**src/rtl/dual_issue_fetch_queue.sv**
```systemverilog
// dual_issue_fetch_queue: circular instruction queue presenting the two oldest entries to the PE1/PE2 decode lanes.
// Optional macro DUAL_ISSUE_EN enables pairing; undefined gives a single-issue queue.
`default_nettype none

module dual_issue_fetch_queue #(
  parameter int DEPTH = 8
) (
  input  logic                     clk,
  input  logic                     rst,
  input  logic                     in_valid,
  output logic                     in_ready,
  input  logic [31:0]              in_instr,
  input  logic [31:0]              in_pc,
  input  logic                     flush,
  input  logic                     issue_ready,
  output logic                     lane1_valid,
  output logic [31:0]              lane1_instr,
  output logic [31:0]              lane1_pc,
  output logic                     lane2_valid,
  output logic [31:0]              lane2_instr,
  output logic [31:0]              lane2_pc,
  output logic [$clog2(DEPTH):0]   count
);

  localparam int AW = $clog2(DEPTH);

  logic [31:0]   instr_mem_q [DEPTH];
  logic [31:0]   pc_mem_q    [DEPTH];
  logic [AW-1:0] rd_ptr_q, rd_ptr_d;
  logic [AW-1:0] wr_ptr_q, wr_ptr_d;
  logic [AW-1:0] rd_ptr_nxt;
  logic [AW:0]   count_q, count_d;
  logic          push;
  logic [1:0]    pop_num;

  assign rd_ptr_nxt  = rd_ptr_q + AW'(1);
  assign in_ready    = (count_q < (AW+1)'(DEPTH));
  assign push        = in_valid && in_ready && !flush;
  assign lane1_valid = (count_q != '0);
  assign lane1_instr = instr_mem_q[rd_ptr_q];
  assign lane1_pc    = pc_mem_q[rd_ptr_q];
  assign lane2_instr = instr_mem_q[rd_ptr_nxt];
  assign lane2_pc    = pc_mem_q[rd_ptr_nxt];
  assign count       = count_q;

`ifdef DUAL_ISSUE_EN
  logic [6:0] op1, op2;
  logic [4:0] rd1;
  logic       mem1, mem2, wr1, uses_rs2_2, raw, hazard;

  assign op1        = lane1_instr[6:0];
  assign op2        = lane2_instr[6:0];
  assign rd1        = lane1_instr[11:7];
  assign mem1       = (op1 == 7'b0000011) || (op1 == 7'b0100011);
  assign mem2       = (op2 == 7'b0000011) || (op2 == 7'b0100011);
  assign wr1        = (op1 == 7'b0000011) || (op1 == 7'b0110011) || (op1 == 7'b0010011);
  assign uses_rs2_2 = (op2 == 7'b0110011) || (op2 == 7'b0100011) || (op2 == 7'b1100011);
  // rs2 field of I-type/load lane2 is immediate bits, so it only counts for R/S/B formats
  assign raw        = wr1 && (rd1 != 5'd0) &&
                      ((rd1 == lane2_instr[19:15]) || (uses_rs2_2 && (rd1 == lane2_instr[24:20])));
  assign hazard     = (op1 == 7'b1100011) || (mem1 && mem2) || raw;
  assign lane2_valid = lane1_valid && (count_q >= (AW+1)'(2)) && !hazard;
`else
  assign lane2_valid = 1'b0;
`endif

  always_comb begin
    pop_num = 2'd0;
    if (issue_ready) begin
      if (lane2_valid) begin
        pop_num = 2'd2;
      end else if (lane1_valid) begin
        pop_num = 2'd1;
      end
    end
  end

  always_comb begin
    rd_ptr_d = rd_ptr_q;
    wr_ptr_d = wr_ptr_q;
    count_d  = count_q;
    if (flush) begin
      rd_ptr_d = '0;
      wr_ptr_d = '0;
      count_d  = '0;
    end else begin
      rd_ptr_d = rd_ptr_q + AW'(pop_num);
      wr_ptr_d = push ? (wr_ptr_q + AW'(1)) : wr_ptr_q;
      count_d  = count_q + (AW+1)'(push) - (AW+1)'(pop_num);
    end
  end

  always_ff @(posedge clk or negedge rst) begin
    if (!rst) begin
      rd_ptr_q <= '0;
      wr_ptr_q <= '0;
      count_q  <= '0;
    end else begin
      rd_ptr_q <= rd_ptr_d;
      wr_ptr_q <= wr_ptr_d;
      count_q  <= count_d;
    end
  end

  always_ff @(posedge clk) begin
    if (push) begin
      instr_mem_q[wr_ptr_q] <= in_instr;
      pc_mem_q[wr_ptr_q]    <= in_pc;
    end
  end

endmodule

`default_nettype wire
```
**config.mk**
```make
export PLATFORM = ihp-sg13g2
export DESIGN_NAME = dual_issue_fetch_queue
export DESIGN_NICKNAME = d
export VERILOG_FILES = /design/src/rtl/dual_issue_fetch_queue.sv
export SDC_FILE = /design/constraint.sdc
export NUM_CORES = 1
export LEC_CHECK = 0
export ABC_AREA = 1
export ABC_CLOCK_PERIOD_IN_PS = 1300
export BUFFER_PORTS_ARGS = -buffer_cell sg13g2_buf_2
export CORE_ASPECT_RATIO = 1.75
export CORE_MARGIN = 20
export CORE_UTILIZATION = 42
export DETAILED_ROUTE_END_ITERATION = 8
export MAX_ROUTING_LAYER = Metal4
export PLACE_DENSITY_LB_ADDON = 0.08
export SLEW_MARGIN = 20
export SYNTH_ARGS = -nofsm -noshare
export SYNTH_HDL_FRONTEND = slang
export SYNTH_SLANG_ARGS = --single-unit
```
**constraint.sdc**
```tcl
create_clock -name clk -period 1.3 [get_ports clk]
set_input_delay 0.26 -clock clk [delete_from_list [all_inputs] [get_ports clk]]
set_output_delay 0.26 -clock clk [all_outputs]
set_load 0.05 [all_outputs]
```
**ihp-sg13g2_excerpts/config.mk**
```make
# Excerpt of ihp-sg13g2/config.mk
# A value set with ?= is a default, which the design's own settings replace.
export DONT_USE_CELLS += \
sg13g2_lgcp_1 \
sg13g2_sighold \
sg13g2_slgcp_1 \
sg13g2_dfrbp_2
export IO_PLACER_V ?= Metal2
export IO_PLACER_H ?= Metal3
export MIN_ROUTING_LAYER    ?= Metal2
export MAX_ROUTING_LAYER    ?= Metal5
```
**ihp-sg13g2_excerpts/tech.lef**
```lef
# Excerpt of ihp-sg13g2/lef/sg13g2_tech.lef
LAYER Metal1
  TYPE ROUTING ;
  DIRECTION HORIZONTAL ;
  PITCH 0.42 ;
  WIDTH 0.16 ;
END Metal1
LAYER Metal2
  TYPE ROUTING ;
  DIRECTION VERTICAL ;
  PITCH 0.48 ;
  WIDTH 0.20 ;
END Metal2
LAYER Metal3
  TYPE ROUTING ;
  DIRECTION HORIZONTAL ;
  PITCH 0.42 ;
  WIDTH 0.20 ;
END Metal3
LAYER Metal4
  TYPE ROUTING ;
  DIRECTION VERTICAL ;
  PITCH 0.48 ;
  WIDTH 0.20 ;
END Metal4
LAYER Metal5
  TYPE ROUTING ;
  DIRECTION HORIZONTAL ;
  PITCH 0.42 ;
  WIDTH 0.20 ;
END Metal5
# Excerpt of ihp-sg13g2/lef/sg13g2_stdcell.lef
SITE CoreSite
  CLASS CORE ;
  SIZE 0.48 BY 3.78 ;
END CoreSite
```
**ihp-sg13g2_excerpts/setRC.tcl**
```tcl
# Excerpt of ihp-sg13g2/setRC.tcl
# Resistance in kohm and capacitance in pF, per um of wire. Final timing uses extracted values instead.
set_layer_rc -layer Metal2 -resistance 2.53519E-03 -capacitance 1.69121E-04
set_layer_rc -layer Metal3 -resistance 1.54329E-03 -capacitance 1.82832E-04
set_layer_rc -layer Metal4 -resistance 6.31424E-04 -capacitance 1.66454E-04
set_layer_rc -layer Metal5 -resistance 6.84051E-04 -capacitance 8.57431E-05
set_wire_rc -signal -resistance 2.07259E-03 -capacitance 1.73072E-04
set_wire_rc -clock -resistance 2.48603E-03 -capacitance 1.44812E-04
```
**ihp-sg13g2_excerpts/cells.lib**
```liberty
/* Parts of the Liberty data used for synthesis and timing (excerpt, values as in the source). It
   holds, for a selection of cell families, the type with the most instances after synthesis (run
   1). It also covers part of the worst setup path after layout (run 1). Delay tables are given for
   some arcs of that path, cut to the rows and columns near its slews and loads. Further tables are
   examples, with their first few index points only. Everything else is left out. */
/* ihp-sg13g2/lib/sg13g2_stdcell_typ_1p20V_25C.lib */
library (sg13g2_stdcell_typ_1p20V_25C) {
  delay_model : table_lookup;
  capacitive_load_unit (1,pf);
  leakage_power_unit : "1pW";
  time_unit : "1ns";
  voltage_unit : "1V";
  nom_temperature : 25;
  nom_voltage : 1.2;
  operating_conditions (sg13g2_stdcell_typ_1p20V_25C) {
    process : 1;
    temperature : 25;
    voltage : 1.2;
  }
  power_lut_template (POWER_7x7ds1) {
    variable_1 : input_transition_time;
    variable_2 : total_output_net_capacitance;
  }
  lu_table_template (TIMING_DELAY_7x7ds1) {
    variable_1 : input_net_transition;
    variable_2 : total_output_net_capacitance;
  }
  power_lut_template (passive_POWER_7x1ds1) {
    variable_1 : input_transition_time;
  }
  cell (sg13g2_a22oi_1) {
    area : 10.8486;
    cell_leakage_power : 138.865;
    pin (Y) {
      direction : "output";
      function : "!((A1*A2)+(B1*B2))";
      max_capacitance : 0.3;
    }
    pin (A1) {
      direction : "input";
      capacitance : 0.00310361;
    }
    pin (A2) {
      direction : "input";
      capacitance : 0.00309569;
    }
    pin (B1) {
      direction : "input";
      capacitance : 0.00303787;
    }
    pin (B2) {
      direction : "input";
      capacitance : 0.00301539;
    }
  }
  cell (sg13g2_buf_4) {
    area : 14.5152;
    pin (X) {
      direction : "output";
      function : "A";
      max_capacitance : 1.2;
      timing () {
        related_pin : "A";
        timing_sense : positive_unate;
        timing_type : combinational;
        cell_rise (TIMING_DELAY_7x7ds1) {
          index_1 ("0.0966, 0.174, 0.3294, 0.6408");
          index_2 ("0.001, 0.0936");
          values ( \
            "0.112562, 0.189354", \
            "0.142069, 0.221334", \
            "0.186016, 0.270647", \
            "0.250398, 0.343617" \
          );
        }
      }
    }
    pin (A) {
      direction : "input";
      capacitance : 0.00370215;
    }
  }
  cell (sg13g2_dfrbpq_1) {
    area : 48.9888;
    cell_leakage_power : 510.516;
    pin (Q) {
      direction : "output";
      function : "IQ";
      max_capacitance : 0.3;
    }
    pin (CLK) {
      direction : "input";
      capacitance : 0.00276968;
      internal_power () {
        rise_power (passive_POWER_7x1ds1) {
          index_1 ("0.0186, 0.0966, 0.174");
          values ( \
            "0.0110468, 0.0106605, 0.0106869" \
          );
        }
      }
    }
    pin (D) {
      direction : "input";
      capacitance : 0.00141962;
    }
    pin (RESET_B) {
      direction : "input";
      capacitance : 0.00508666;
    }
    ff (IQ,IQN) {
      clear : "RESET_B'";
      clocked_on : "CLK";
      next_state : "D";
    }
  }
  cell (sg13g2_dfrbpq_2) {
    area : 50.8032;
    pin (Q) {
      direction : "output";
      function : "IQ";
      max_capacitance : 0.6;
      timing () {
        related_pin : "CLK";
        timing_sense : non_unate;
        timing_type : rising_edge;
        cell_rise (TIMING_DELAY_7x7ds1) {
          index_1 ("0.0186, 0.0966");
          index_2 ("0.001, 0.0468, 0.078");
          values ( \
            "0.167479, 0.239245, 0.282804", \
            "0.205028, 0.276785, 0.320311" \
          );
        }
      }
    }
    pin (CLK) {
      direction : "input";
      capacitance : 0.00277906;
    }
    pin (D) {
      direction : "input";
      capacitance : 0.00142328;
    }
    pin (RESET_B) {
      direction : "input";
      capacitance : 0.00513072;
    }
    ff (IQ,IQN) {
      clear : "RESET_B'";
      clocked_on : "CLK";
      next_state : "D";
    }
  }
  cell (sg13g2_inv_4) {
    area : 10.8864;
    pin (Y) {
      direction : "output";
      function : "!(A)";
      max_capacitance : 1.2;
      timing () {
        related_pin : "A";
        timing_sense : negative_unate;
        timing_type : combinational;
        cell_rise (TIMING_DELAY_7x7ds1) {
          index_1 ("0.0186, 0.0966, 0.174");
          index_2 ("0.001, 0.0936, 0.156");
          values ( \
            "0.01671, 0.0844096, 0.127816", \
            "0.031066, 0.126824, 0.17191", \
            "0.0379709, 0.16034, 0.210845" \
          );
        }
      }
    }
    pin (A) {
      direction : "input";
      capacitance : 0.0112211;
    }
  }
  cell (sg13g2_nand2_1) {
    area : 7.2576;
    cell_leakage_power : 81.2456;
    pin (Y) {
      direction : "output";
      function : "!(A*B)";
      max_capacitance : 0.3;
    }
    pin (A) {
      direction : "input";
      capacitance : 0.00288593;
    }
    pin (B) {
      direction : "input";
      capacitance : 0.00297812;
    }
  }
  cell (sg13g2_nand2_2) {
    area : 10.8864;
    pin (Y) {
      direction : "output";
      function : "!(A*B)";
      max_capacitance : 0.6;
      timing () {
        related_pin : "B";
        timing_sense : negative_unate;
        timing_type : combinational;
        cell_fall (TIMING_DELAY_7x7ds1) {
          index_1 ("0.0186, 0.0966, 0.174");
          index_2 ("0.001, 0.0468, 0.078");
          values ( \
            "0.0335398, 0.133185, 0.199677", \
            "0.0573555, 0.170153, 0.237361", \
            "0.0707263, 0.201703, 0.271956" \
          );
        }
      }
    }
    pin (A) {
      direction : "input";
      capacitance : 0.00559162;
    }
    pin (B) {
      direction : "input";
      capacitance : 0.00571313;
    }
  }
  cell (sg13g2_nor2_2) {
    area : 10.8864;
    pin (Y) {
      direction : "output";
      function : "!(A+B)";
      max_capacitance : 0.3;
      timing () {
        related_pin : "A";
        timing_sense : negative_unate;
        timing_type : combinational;
        cell_fall (TIMING_DELAY_7x7ds1) {
          index_1 ("0.0186, 0.0966");
          index_2 ("0.001, 0.0234");
          values ( \
            "0.0236448, 0.0508169", \
            "0.0488899, 0.091966" \
          );
        }
      }
    }
    pin (A) {
      direction : "input";
      capacitance : 0.00580332;
    }
    pin (B) {
      direction : "input";
      capacitance : 0.00560432;
    }
  }
  cell (sg13g2_o21ai_1) {
    area : 9.072;
    cell_leakage_power : 126.64;
    pin (Y) {
      direction : "output";
      function : "!((A1+A2)*B1)";
      max_capacitance : 0.3;
      timing () {
        related_pin : "A2";
        timing_sense : negative_unate;
        timing_type : combinational;
        cell_rise (TIMING_DELAY_7x7ds1) {
          index_1 ("0.0186, 0.0966");
          index_2 ("0.001, 0.0234, 0.039");
          values ( \
            "0.0584838, 0.216364, 0.323736", \
            "0.0878974, 0.251992, 0.359716" \
          );
        }
      }
      internal_power () {
        related_pin : "B1";
        rise_power (POWER_7x7ds1) {
          index_1 ("0.0186, 0.0966, 0.174");
          index_2 ("0.001, 0.0234");
          values ( \
            "0.00172614, 0.00224959", \
            "0.00156982, 0.00200902", \
            "0.00172095, 0.00186158" \
          );
        }
      }
    }
    pin (A1) {
      direction : "input";
      capacitance : 0.00337155;
    }
    pin (A2) {
      direction : "input";
      capacitance : 0.0033406;
    }
    pin (B1) {
      direction : "input";
      capacitance : 0.00320963;
    }
  }
}
```
==> Word-level counts from Yosys, hierarchy flattened <==
Memory sizes are Yosys's and may differ from the RTL's.
Cells that the tools add are included.
{ "op_classes": {"magnitude_cmp": 1, "addsub": 5, "n_reduce_logical": 5, "muxes": 8} }
{ "ops": {"columns": ["cell", "count"], "rows": [
  ["2-to-1 mux 3 bit", 3],
  ["adder 3 x 1 -> 3 bit (second input constant)", 2],
  ["adder 4 x 1 -> 4 bit", 1],
  ["less-than comparator 4 bit (second input constant)", 1],
  ["2-to-1 mux 4 bit", 1],
  ["nonzero test 4 bit", 1],
  ["subtractor 4 x 2 -> 4 bit", 1],
  ["adder 3 x 2 -> 3 bit", 1],
  ["2-to-1 mux 1 bit", 3],
  ["logical AND 1 bit", 2],
  ["2-to-1 mux 2 bit", 1],
  ["nonzero test 2 bit", 1],
  ["zero test 1 bit", 1]
]} }
{ "totals": {"wordCells": 24, "output_inout_bits": 135, "mem_count": 2, "ramBits": 512, "regBits": 10, "input_bits": 69} }
{ "mem_list": {"columns": ["memory", "words", "width", "read_ports", "rd_ports_with_merged_regs", "wr", "line", "rtl"], "rows": [
  ["instr_mem_q", 8, 32, 2, 0, 1, "27", "logic [31:0] instr_mem_q [DEPTH];"],
  ["pc_mem_q", 8, 32, 2, 0, 1, "28", "logic [31:0] pc_mem_q [DEPTH];"]
]} }

==> Depth between registers and ports, before layout <==
Gate-level depths: netlist (run 1).
{ "logic_depth": {"ltp_word": 6, "mapped_depth": 13, "mapped_depth_nobuf": 10} }

==> Least setup slack after synthesis (run 1) <==
Ideal clock, no wire load.
{ "synth_timing": {"path_type": "reg-to-output", "from": "register rd_ptr_q[1]", "to": "output port lane2_instr[14]", "path_stages_with_launch": 13, "required_time_ns": 1.040, "path_slack_ns": -0.217, "n_path_buf": 6, "arrival_ns": 1.257, "path_cell_list": "dfrbpq_1 > buf_8 > nand2_2 > buf_4 > inv_2 > buf_8 > nor2_2 > nor2_2 > buf_8 > inv_4 > buf_8 > buf_4 > o21ai_1"} }
{ "synth_via": {"elab_chain_cells": 2} }
{ "synth_rtl": {"columns": ["element", "line", "rtl"], "rows": [
  ["start: declaration", "29", "logic [AW-1:0] rd_ptr_q, rd_ptr_d;"],
  ["start signal: assignment", "99", "rd_ptr_q <= rd_ptr_d;"],
  ["adder 3 x 1 -> 3 bit", "36", "assign rd_ptr_nxt = rd_ptr_q + AW'(1);"],
  ["memory (8 x 32 bit)", null, null],
  ["end: declaration", "20", "output logic [31:0] lane2_instr,"]
]} }
Every way passes these cells.

==> Worst setup path after layout (run 1) <==
Same ends and word-level chain as after synthesis.

==> Cells and area after synthesis (run 1), for the excerpt's cell types <==
{ "synth_cell_usage": {"columns": ["cell_type", "count", "total_area_um2"], "rows": [
  ["o21ai_1", 539, 4889.8],
  ["dfrbpq_1", 522, 25572.2],
  ["nand2_1", 515, 3737.7],
  ["a22oi_1", 263, 2853.2],
  ["buf_4", 109, 1582.2],
  ["nand2_2", 67, 729.4],
  ["inv_4", 4, 43.5],
  ["nor2_2", 4, 43.5],
  ["other types (24)", 900, 9326.0],
  ["total", 2923, 48777.5]
]} }

==> Cell delays on the worst setup path of the routed design (run 1) <==
With extracted wires. A load is pins plus wire; the timer also models wire resistance, so a delay can differ from the table's value at that load.
{ "layout_path_start": {"path_type": "reg-to-output", "launch_clk_at_ns": 0.3328} }
{ "layout_path_arcs": {"columns": ["cell_type", "pins", "edges", "wire_delay_in_ns", "input_slew_ns", "fanout", "load_pF", "arc_delay_ns", "t_out_ns"], "rows": [
  ["dfrbpq_2", "CLK to Q", "rise to rise", 0.0000, 0.0248, 5, 0.0321, 0.2190, 0.5518],
  ["nand2_2", "B to Y", "rise to fall", 0.0004, 0.0759, 4, 0.0282, 0.1155, 0.6677],
  ["inv_4", "A to Y", "fall to rise", 0.0005, 0.0998, 2, 0.0272, 0.0587, 0.7269],
  ["nor2_2", "A to Y", "rise to fall", 0.0000, 0.0471, 2, 0.0097, 0.0456, 0.7725],
  ["nor2_2", "B to Y", "fall to rise", 0.0001, 0.0310, 2, 0.0136, 0.0740, 0.8466],
  ["buf_8", "A to X", "rise to rise", 0.0001, 0.0728, 4, 0.0836, 0.1134, 0.9600],
  ["inv_16", "A to Y", "rise to fall", 0.0028, 0.0550, 6, 0.1108, 0.0464, 1.0092],
  ["buf_16", "A to X", "fall to fall", 0.0008, 0.0339, 2, 0.0409, 0.0773, 1.0874],
  ["buf_16", "A to X", "fall to fall", 0.0007, 0.0238, 6, 0.0663, 0.0760, 1.1641],
  ["o21ai_1", "A2 to Y", "fall to rise", 0.0032, 0.0281, 1, 0.0181, 0.1831, 1.3504],
  ["buf_4", "A to X", "rise to rise", 0.0006, 0.2062, 1, 0.0528, 0.1957, 1.5466]
]} }
{ "layout_path_end": {"arrival_ns": 1.5473, "required_time_ns": 1.0400, "path_slack_ns": -0.5073} }

==> results of run 1 <==
-- registers in the layout, indices dropped and copies added (netlist names) --
signal and count:
pc_mem_q 256, count 4, wr_ptr_q 3, instr_mem_q 256, rd_ptr_q 3
-- through the flow --
stage / worst slack (ns) / setup TNS (ns) / hold WS (ns) / area, µm² / cells
floorplan: -0.1907 / -12.45 / 0.2662 / 53170 / 3434
global placement: -0.3314 / -35.67 / 0.2765 / 58690 / 3923
detailed placement: -0.9633 / -72.31 / 0.2796 / 58720 / 3928
CTS: -0.5653 / -63.07 / 0.03810 / 66600 / 4045
global route: -0.6563 / -75.78 / 0.03544 / 69410 / 4105
finish: -0.5073 / -56.99 / 0.09989 / 69410 / 4105
-- worst paths after layout --
check | start | to | slack [ns] | cells after the start
worst max-delay path | rd_ptr_q[1] | lane2_instr[14] | -0.51 | 10
worst min-delay path | rst | count[1] | 0.1 | 1
worst max register to register | count[3] | pc_mem_q[0][28] | 0.06 | 9
min in group clk | issue_ready | rd_ptr_q[0] | 0.20 | 3
max in group asynchronous | rst | rd_ptr_q[2] | 0.97 | 2
worst min register to register | pc_mem_q[6][24] | pc_mem_q[6][24] | 0.28 | 2
-- Yosys cell counts (all sizes together) --
master / instances / area share
nand2: 582 / 0.092
o21ai: 539 / 0.10
dfrbpq: 522 / 0.52
buf: 266 / 0.075
a22oi: 263 / 0.058
a221oi: 180 / 0.054
inv: 149 / 0.017
a21oi: 123 / 0.023
nor2: 104 / 0.016
nor2b: 59 / 0.011
and3: 38 / 0.0099
or2: 28 / 0.0052
a21o: 24 / 0.0062
nand3: 18 / 0.0033
and2: 16 / 0.0030
nor3: 6 / 0.0011
nand2b: 1 / 0.00019
nand4: 1 / 0.00022
nor4: 1 / 0.00022
tiehi: 1 / 0.00015
tielo: 1 / 0.00015
xor2: 1 / 0.00030
-- cells by family after synthesis --
| logic type | count (synthesis) | synth area share |
|---|---|---|
| xor+xnor | 1 | 0.0002976 |
| compound gates | 1129 | 0.2415 |
| buf+inv | 415 | 0.09195 |
| simple gates | 854 | 0.1416 |
| flops | 522 | 0.5243 |
| other cells | 2 | 0.0002976 |
-- routing by layer --
| metal | track usage | wire length [µm] | vias up |
|---|---|---|---|
| Metal5 | - | 0 | - |
| Metal4 | 0.008276 | 7358 | 0 |
| Metal3 | 0.1603 | 51490 | 1098 |
| Metal2 | 0.2878 | 68810 | 12108 |
| Metal1 | - | - | 12689 |
-- what timing repair did --
item / 4_1_cts / 5_1_grt
setup buffers: 21 / 68
gates resized for setup: 407 / 203
pin swaps: 110 / 134
endpoints found under the setup margin: 138 / 292
-- cell type report --
type | instances | area (µm²) | share of cell area
clock buffers | 98 | 4445 | 0.06404
flip-flops and latches | 522 | 25580 | 0.3685
repair buffers | 839 | 15690 | 0.2261
multi-input cells | 1984 | 19050 | 0.2744
inverters | 149 | 923.5 | 0.01331
tie cells | 513 | 3723 | 0.05364
-- worst register-to-register path: stages, from the launching register on --
cell and delay [ns]:
dfrbpq_2 0.21, nor2_2 0.07, nand2_2 0.09, nor2_2 0.09
buf_2 0.12, nand2_2 0.10, buf_8 0.11, buf_1 0.09
buf_1 0.13, o21ai_1 0.11
-- power by group --
part / switching [mW] / internal (mW) / total [mW]
Clock: 5.30 / 10.9 / 16.2
Combinational: 8.34 / 8.14 / 16.5
Sequential: 1.32 / 24.8 / 26.1
==> results.py, run 1 <==
metrics = {
    "routing": {
        "routed_via_density": 6.308,
        "dr_total_vias": 25895,
        "antenna_left": 0,
        "drc": 0,
        "drt_iter0_markers": 1711,
        "wl_per_cell_um": 31.10,
        "dr.pass1.iters": 5,
        "drt_wl_total_mm": 127.7,
    },
    "sta": {
        "max_slew.worst_pin.slew_ns": 0.2710,
        "slew_viol_final": 0,
        "period_needed_ns": 1.807,
        "fmax_mhz": 553.3,
        "slew-limit-headroom": 0.8919,
        "fin_skew_ns": 0.005129,
        "period_share": 1.390,
        "setup_slack_ns": -0.5073,
        "hold_violations": 0,
        "rsz0062_at_grt": "true",
        "finalSetupViolations": 128,
        "fanout_violations": 1,
    },
    "clock_tree": {
        "cts_buffer_depth": 3,
        "cts_tree": "built",
        "cts_root_buffer": "buf_16",
        "cts_num_sinks": 522,
        "clk_latency_ns": 0.34,
        "cts_hold_buf": 0,
        "clk_pin_slew_worst_paths_ns": 0.03,
        "cts_htree_levels": 4,
        "cts-buffers-inserted": 83,
    },
    "floorplan": {
        "taps": 0,
        "die_h_um": 490.9,
        "die_area_mm2": 0.1461,
        "design.core.area_mm2": 0.1148,
        "die_w_um": 297.6,
        "boundaryPins": 204,
        "rows": 118,
        "start_util": 0.4251,
    },
    "setup_path": {
        "max_stage_delay_ns": 0.22,
        "worst-path-buf-inv": 6,
        "crit_required_ns": 1.04,
        "slowest_stage": "dfrbpq_2",
        "critPathLaunchType": "register",
        "crit_path_end_kind": "output port",
        "crit_fanout": 6,
        "criticalPathCategory": "reg2out",
        "cp_data_arrival_time_ns": 1.55,
        "crit_chain": "nand2_2 -> inv_4 -> nor2_2 -> nor2_2 -> buf_8 -> inv_16 -> buf_16 -> buf_16 -> o21ai_1 -> buf_4",
        "crit_family": "buffers and inverters",
    },
    "pwr": {
        "power_mw": 58.79,
        "ir_drop_v": 0.02107,
        "leakage_nw": 3463,
        "powerDensity_mw_per_mm2": 847.0,
    },
    "yosys": {
        "yosys_warnings": 1,
        "synth-seq-cells": 522,
        "avgSynthCellArea_um2": 16.69,
        "seq_area_frac_synth": 0.5243,
        "synthCells": 2923,
        "syn_area_mm2": 0.04879,
        "synth.distinct_cells": 32,
    },
    "global_route": {
        "grt_pass1_vias": 25359,
        "antenna_found_initial": 0,
        "grt_max_degree": 17,
        "grt_usage": 0.1528,
        "grt_overflow_total": 0,
        "grt_pass1_wl_mm": 188.5,
    },
    "placed_design": {
        "dp_hpwl_mm": 96.78,
        "io_buffers": 202,
        "gp_congestion": 0.6391,
    },
    "final_layout": {
        "mostFrequentLayoutCell": "o21ai_1",
        "layout.nets": 4161,
        "diodes": 0,
        "fillerInstances": 5855,
        "drive_above_1_share": 0.2200,
        "layout_common_cells": "o21ai_1 (539), dfrbpq_1 (518), tiehi (512), nand2_1 (508), buf_8 (264)",
        "fin_util": 0.6048,
        "syn_to_final_growth_pct": 42.27,
    },
    "worst_hold_path": {
        "hold_path.class": "in2async",
    },
    "outcome": {
        "violations": "max-fanout violations, negative setup slack",
        "status": "finished with violations",
    },
    "flow_run": {
        "cap_violations": 0,
    },
}
Note: power is estimated with default switching activity, not from simulation.
==> run 2: changes to the inputs <==
Settings changed: RECOVER_POWER set to 25.
==> run 2 against run 1 <==
Compared with the run above: the flow still finishes with violations (max-fanout violations, negative setup slack); register-to-register slack got worse by 0.24 ns; sequential power about the same; critical path depth increased by 1; global-route usage unchanged; sequential share of layout area increased by 0.067 points; worst hold slack improved by 0.020 ns; worst setup slack got worse by 0.0067 ns; flip-flop and latch count unchanged; critical endpoint is now lane1_pc[23].
==> results.py, run 2 (synthesized netlist as in run 1, its figures left out) <==
metrics = {
    "placed_design": {
        "place_area_mm2": 0.05872,
        "io_buffers": 202,
        "dp_hpwl_mm": 96.78,
        "gp_congestion": 0.6391,
        "pre_cts_ws_ns": -0.9633,
    },
    "final_layout": {
        "layout_common_cells": "o21ai_1 (539), dfrbpq_1 (519), nand2_1 (512), tiehi (512), a22oi_1 (263)",
        "final_cell_area_mm2": 0.06928,
        "multi_input_area_mm2": 0.01902,
        "layout.nets": 4161,
        "mostFrequentLayoutCell": "o21ai_1",
        "fillerInstances": 5877,
        "drive_above_1_share": 0.2141,
        "syn_to_final_growth_pct": 42.00,
        "seqCellArea_mm2": 0.02558,
        "diodes": 0,
    },
    "floorplan": {
        "die_w_um": 297.6,
        "start_util": 0.4251,
        "rows": 118,
        "die_area_mm2": 0.1461,
        "die_h_um": 490.9,
        "design.core.area_mm2": 0.1148,
        "boundaryPins": 204,
        "taps": 0,
    },
    "setup_path": {
        "criticalPathCategory": "reg2out",
        "crit_path_end_kind": "output port",
        "r2r_start": "count[3]",
        "cp_data_arrival_time_ns": 1.55,
        "crit_fanout": 6,
        "crit_required_ns": 1.04,
        "rr_endpoint": "pc_mem_q[2][22]",
        "r2r_slack_ns": -0.18,
        "reg2reg_depth": 9,
        "critPathLaunchType": "register",
    },
    "global_route": {
        "grt_overflow_total": 0,
        "grt_max_degree": 17,
        "antenna_found_initial": 0,
        "grt_pass1_wl_mm": 188.5,
        "grt_usage": 0.1528,
        "grt_pass1_vias": 25359,
    },
    "routing": {
        "routed_via_density": 6.310,
        "drc": 0,
        "drt_wl_total_mm": 127.6,
        "dr_total_vias": 25904,
        "dr.pass1.iters": 5,
        "wl_per_cell_um": 31.08,
        "drt_iter0_markers": 1795,
        "antenna_left": 0,
    },
    "clock_tree": {
        "cts_root_buffer": "buf_16",
        "cts_hold_buf": 0,
        "cts_num_sinks": 522,
        "clk_pin_slew_worst_paths_ns": 0.03,
        "cts_htree_levels": 4,
        "cts_tree": "built",
        "clk_latency_ns": 0.34,
        "cts_buffer_depth": 3,
        "cts-buffers-inserted": 83,
    },
    "pwr": {
        "leakage_nw": 3466,
        "ir_drop_v": 0.02120,
        "powerDensity_mw_per_mm2": 848.6,
    },
    "sta": {
        "period_share": 1.395,
        "fin_skew_ns": 0.004625,
        "fmax_mhz": 551.3,
        "slew-limit-headroom": 0.8828,
        "hold_violations": 0,
        "period_needed_ns": 1.814,
        "rsz0062_at_grt": "true",
        "setup_slack_ns": -0.5140,
        "finalSetupViolations": 399,
        "fanout_violations": 1,
        "slew_viol_final": 0,
        "max_slew.worst_pin.slew_ns": 0.2939,
    },
    "flow_run": {
        "cap_violations": 0,
    },
    "worst_hold_path": {
        "hold_path.class": "in2async",
    },
    "outcome": {
        "violations": "max-fanout violations, negative setup slack",
        "status": "finished with violations",
    },
}
==> run 2: cell count changes in the layout (fill, tap and decap cells not counted), moves of 2 or more <==
cell,delta
buf_1,+16
nor2_1,+2
buf_4,-8
nand2_2,-4
nand2_1,+4
buf_8,-2
nor2_2,-2
buf_2,-6
==> run 2: worst max path at each step <==
stage | start | endpoint | depth (start not counted)
final | rd_ptr_q[0] | lane1_pc[23] | 11
after global routing | rd_ptr_q[0] | lane1_pc[10] | 10
after CTS | rd_ptr_q[0] | lane2_instr[14] | 11
after detailed placement | rd_ptr_q[0] | lane1_instr[19] | 12
after global placement | rd_ptr_q[0] | lane2_instr[3] | 10
after floorplan | rd_ptr_q[1] | lane2_instr[14] | 12
==> run 2: cell type report <==
class,instances,share of cell area
repair buffers,839,0.2250
multi-input cells,1984,0.2746
flip-flops and latches,522,0.3692
tie cells,513,0.05374
clock buffers,98,0.06416
inverters,149,0.01325
==> run 2: critical path: stages, from the launching register on <==
cell and delay [ns]:
dfrbpq_2 0.21, inv_4 0.04, nor2_2 0.05, buf_2 0.09, buf_8 0.08, buf_16 0.08, buf_8 0.08, buf_16 0.08
buf_16 0.07, a221oi_1 0.17, a22oi_1 0.13, buf_8 0.12
==> run 2: per-stage QoR <==
step	instances	total power [mW]	setup TNS [ns]	util	hold slack, ns
finish	4105	58.79	-68.86	0.6037	0.1200
global route	4105	60.63	-137.66	0.6037	0.06167
CTS	4045	57.66	-63.07	0.5803	0.03810
detailed placement	3928	38.20	-72.31	0.5117	0.2796
global placement	3923	37.94	-35.67	0.5114	0.2765
floorplan	3434	33.25	-12.45	-	0.2662
==> run 2: where the power goes <==
group          total [mW]  switching [mW]  internal (mW)
logic                16.5            8.34           8.13
registers            26.1            1.32           24.8
clock network        16.2            5.31           10.9
==> run 2: per-layer routing <==
metal	part of all wire	GRT usage	wire length (µm)
Metal5	0	-	0
Metal4	0.058	0.008276	7444
Metal3	0.40	0.1603	51590
Metal2	0.54	0.2878	68570
==> run 2: timing repair <==
item / CTS / global route
gates resized for setup: 407 / 203
pin swaps: 110 / 134
endpoints found under the setup margin: 138 / 292
setup buffers: 21 / 68
==> run 3: changes to the inputs <==
Settings changed: CELL_PAD_IN_SITES_DETAIL_PLACEMENT set to 1, CELL_PAD_IN_SITES_GLOBAL_PLACEMENT set to 2, CORE_UTILIZATION 42 to 37.
==> run 3 against run 2 <==
Compared with the run above: the flow still finishes with violations (max-fanout violations, negative setup slack); critical path depth rose by 1; fmax fell by 3.0%; die area increased by 12%; sequential power about the same; worst hold slack gained 0.0042 ns; design area up 0.36%; via count down 2.0%; clock power is essentially flat; combinational power up 3%; global-route usage down 0.48 points; wire length up 7.9%; critical path type unchanged; count of clock-buffer cells in the layout is the same.
==> results.py, run 3 (synthesized netlist as in run 1, its figures left out) <==
metrics = {
    "final_layout": {
        "diodes": 0,
        "syn_to_final_growth_pct": 42.51,
        "layout.nets": 4141,
        "drive_above_1_share": 0.2272,
        "fillerInstances": 8320,
        "mostFrequentLayoutCell": "o21ai_1",
        "layout_common_cells": "o21ai_1 (539), dfrbpq_1 (517), tiehi (512), nand2_1 (506), buf_8 (278)",
    },
    "sta": {
        "hold_violations": 0,
        "finalSetupViolations": 342,
        "period_share": 1.438,
        "fanout_violations": 1,
        "whs_ns": 0.1242,
        "max_slew.worst_pin.slew_ns": 0.3317,
        "slew-limit-headroom": 0.8677,
        "fin_skew_ns": 0.01271,
        "rsz0062_at_grt": "true",
        "fmax_mhz": 534.9,
        "slew_viol_final": 0,
        "fin_tns_setup_ns": -70.18,
        "period_needed_ns": 1.870,
        "setup_slack_ns": -0.5695,
    },
    "global_route": {
        "grt_overflow_total": 0,
        "grt_pass1_vias": 26410,
        "grt_max_degree": 17,
        "antenna_found_initial": 0,
        "grt_usage": 0.1480,
        "grt_pass1_wl_mm": 204.0,
    },
    "floorplan": {
        "boundaryPins": 204,
        "die_h_um": 520.4,
        "die_area_mm2": 0.1637,
        "die_w_um": 314.5,
        "start_util": 0.3737,
        "design.core.area_mm2": 0.1305,
        "taps": 0,
        "rows": 126,
    },
    "setup_path": {
        "r2r_slack_ns": -0.08,
        "crit_required_ns": 1.04,
        "criticalPathCategory": "reg2out",
        "cp_data_arrival_time_ns": 1.61,
        "rr_endpoint": "instr_mem_q[6][3]",
        "r2r_start": "count[3]",
        "reg2reg_depth": 8,
        "crit_path_end_kind": "output port",
        "crit_fanout": 8,
        "critPathLaunchType": "register",
    },
    "clock_tree": {
        "cts_htree_levels": 4,
        "cts_buffer_depth": 3,
        "cts_hold_buf": 0,
        "cts_tree": "built",
        "cts_root_buffer": "buf_16",
        "clk_pin_slew_worst_paths_ns": 0.02,
        "cts_num_sinks": 522,
        "cts-buffers-inserted": 83,
        "clk_latency_ns": 0.34,
    },
    "routing": {
        "drt_wl_total_mm": 137.7,
        "antenna_left": 0,
        "wl_per_cell_um": 33.71,
        "wl_metal3_mm": 56.79,
        "metal2_length_mm": 76.71,
        "routed_via_density": 6.213,
        "dr_total_vias": 25379,
        "top_layer": "Metal4",
        "dr.pass1.iters": 5,
        "dr_wl_metal4_mm": 4.195,
        "drt_iter0_markers": 1474,
        "drc": 0,
    },
    "pwr": {
        "switching_share": 0.2559,
        "ir_drop_v": 0.02101,
        "pwr-share-clk": 0.274,
        "p_seq_frac": 0.439,
        "p_comb_frac": 0.287,
        "leakage_nw": 4079,
        "powerDensity_mw_per_mm2": 854.1,
        "power.net_switching_mw": 15.20,
        "cellInternalPower_mw": 44.18,
    },
    "placed_design": {
        "pre_cts_ws_ns": -0.4392,
        "gp_congestion": 0.6311,
        "dp_hpwl_mm": 105.3,
        "io_buffers": 202,
    },
    "flow_run": {
        "cap_violations": 0,
    },
    "outcome": {
        "violations": "max-fanout violations, negative setup slack",
        "status": "finished with violations",
    },
    "worst_hold_path": {
        "hold_path.class": "in2async",
    },
}
==> run 3: changes by cell type in the layout (fill, tap and decap cells not counted), moves of 14 or more <==
cell,before,now
nor2_1,94,80
buf_2,154,181
buf_8,262,278
buf_4,109,86
buf_1,205,160
nor2_2,10,24
==> run 3: worst max-delay path, stage by stage (launching register included) <==
cell,delay (ns)
dfrbpq_2,0.19
buf_8,0.08
buf_1,0.07
nor2_2,0.13
buf_8,0.16
buf_16,0.10
buf_16,0.07
buf_8,0.07
nand2_2,0.04
nand3_1,0.04
nand2_1,0.05
o21ai_1,0.08
buf_4,0.18
==> run 3: final cells by class <==
class | count | area (µm²) | area share
repair buffers | 819 | 15780 | 0.2270
flip-flops and latches | 522 | 25580 | 0.3679
clock buffers | 98 | 4445 | 0.06394
tie cells | 513 | 3723 | 0.05355
inverters | 149 | 903.6 | 0.01300
multi-input cells | 1984 | 19090 | 0.2746
==> run 3: per-layer routing <==
metal	up-vias	GRT usage
Metal5	-	-
Metal4	0	0.003078
Metal3	592	0.1610
Metal2	12135	0.2767
Metal1	12652	-
==> run 3: worst max path at each step <==
stage / from / to / slack [ns] / depth (start not counted)
2_1_floorplan: rd_ptr_q[1] / lane2_instr[14] / -0.19 / 12
6_report: rd_ptr_q[0] / lane2_instr[6] / -0.57 / 12
3_3_place_gp: rd_ptr_q[0] / lane2_pc[9] / -0.30 / 9
4_1_cts: rd_ptr_q[0] / lane1_pc[24] / -0.64 / 10
5_1_grt: rd_ptr_q[0] / lane2_pc[21] / -0.76 / 12
3_5_place_dp: rd_ptr_q[1] / lane1_instr[26] / -0.44 / 9
==> run 3: what timing repair did <==
action                     4_1_cts  5_1_grt
gates resized for setup        479      195
pin swaps                      120      127
setup buffers                   33       50
setup endpoints to repair      178      379
==> run 3: metrics by stage <==
stage | utilization | power (mW) | std cells | instance area [µm²]
final | 0.5326 | 59.38 | 4085 | 69530
after global routing | 0.5326 | 61.41 | 4085 | 69530
after CTS | 0.5158 | 58.60 | 4042 | 67330
after detailed placement | 0.4485 | 38.44 | 3911 | 58550
after global placement | 0.4484 | 38.11 | 3909 | 58530
after floorplan | - | 33.25 | 3434 | 53170
==> run 3: power by group through the flow <==
stage | combinational, mW | clock [mW] | sequential, mW
final | 17.0 | 16.3 | 26.1
after detailed placement | 12.2 | 0 | 26.2
after global routing | 18.1 | 17.1 | 26.2
after CTS | 16.1 | 16.5 | 26.0
after global placement | 12.0 | 0 | 26.1
after floorplan | 7.54 | 0 | 25.7
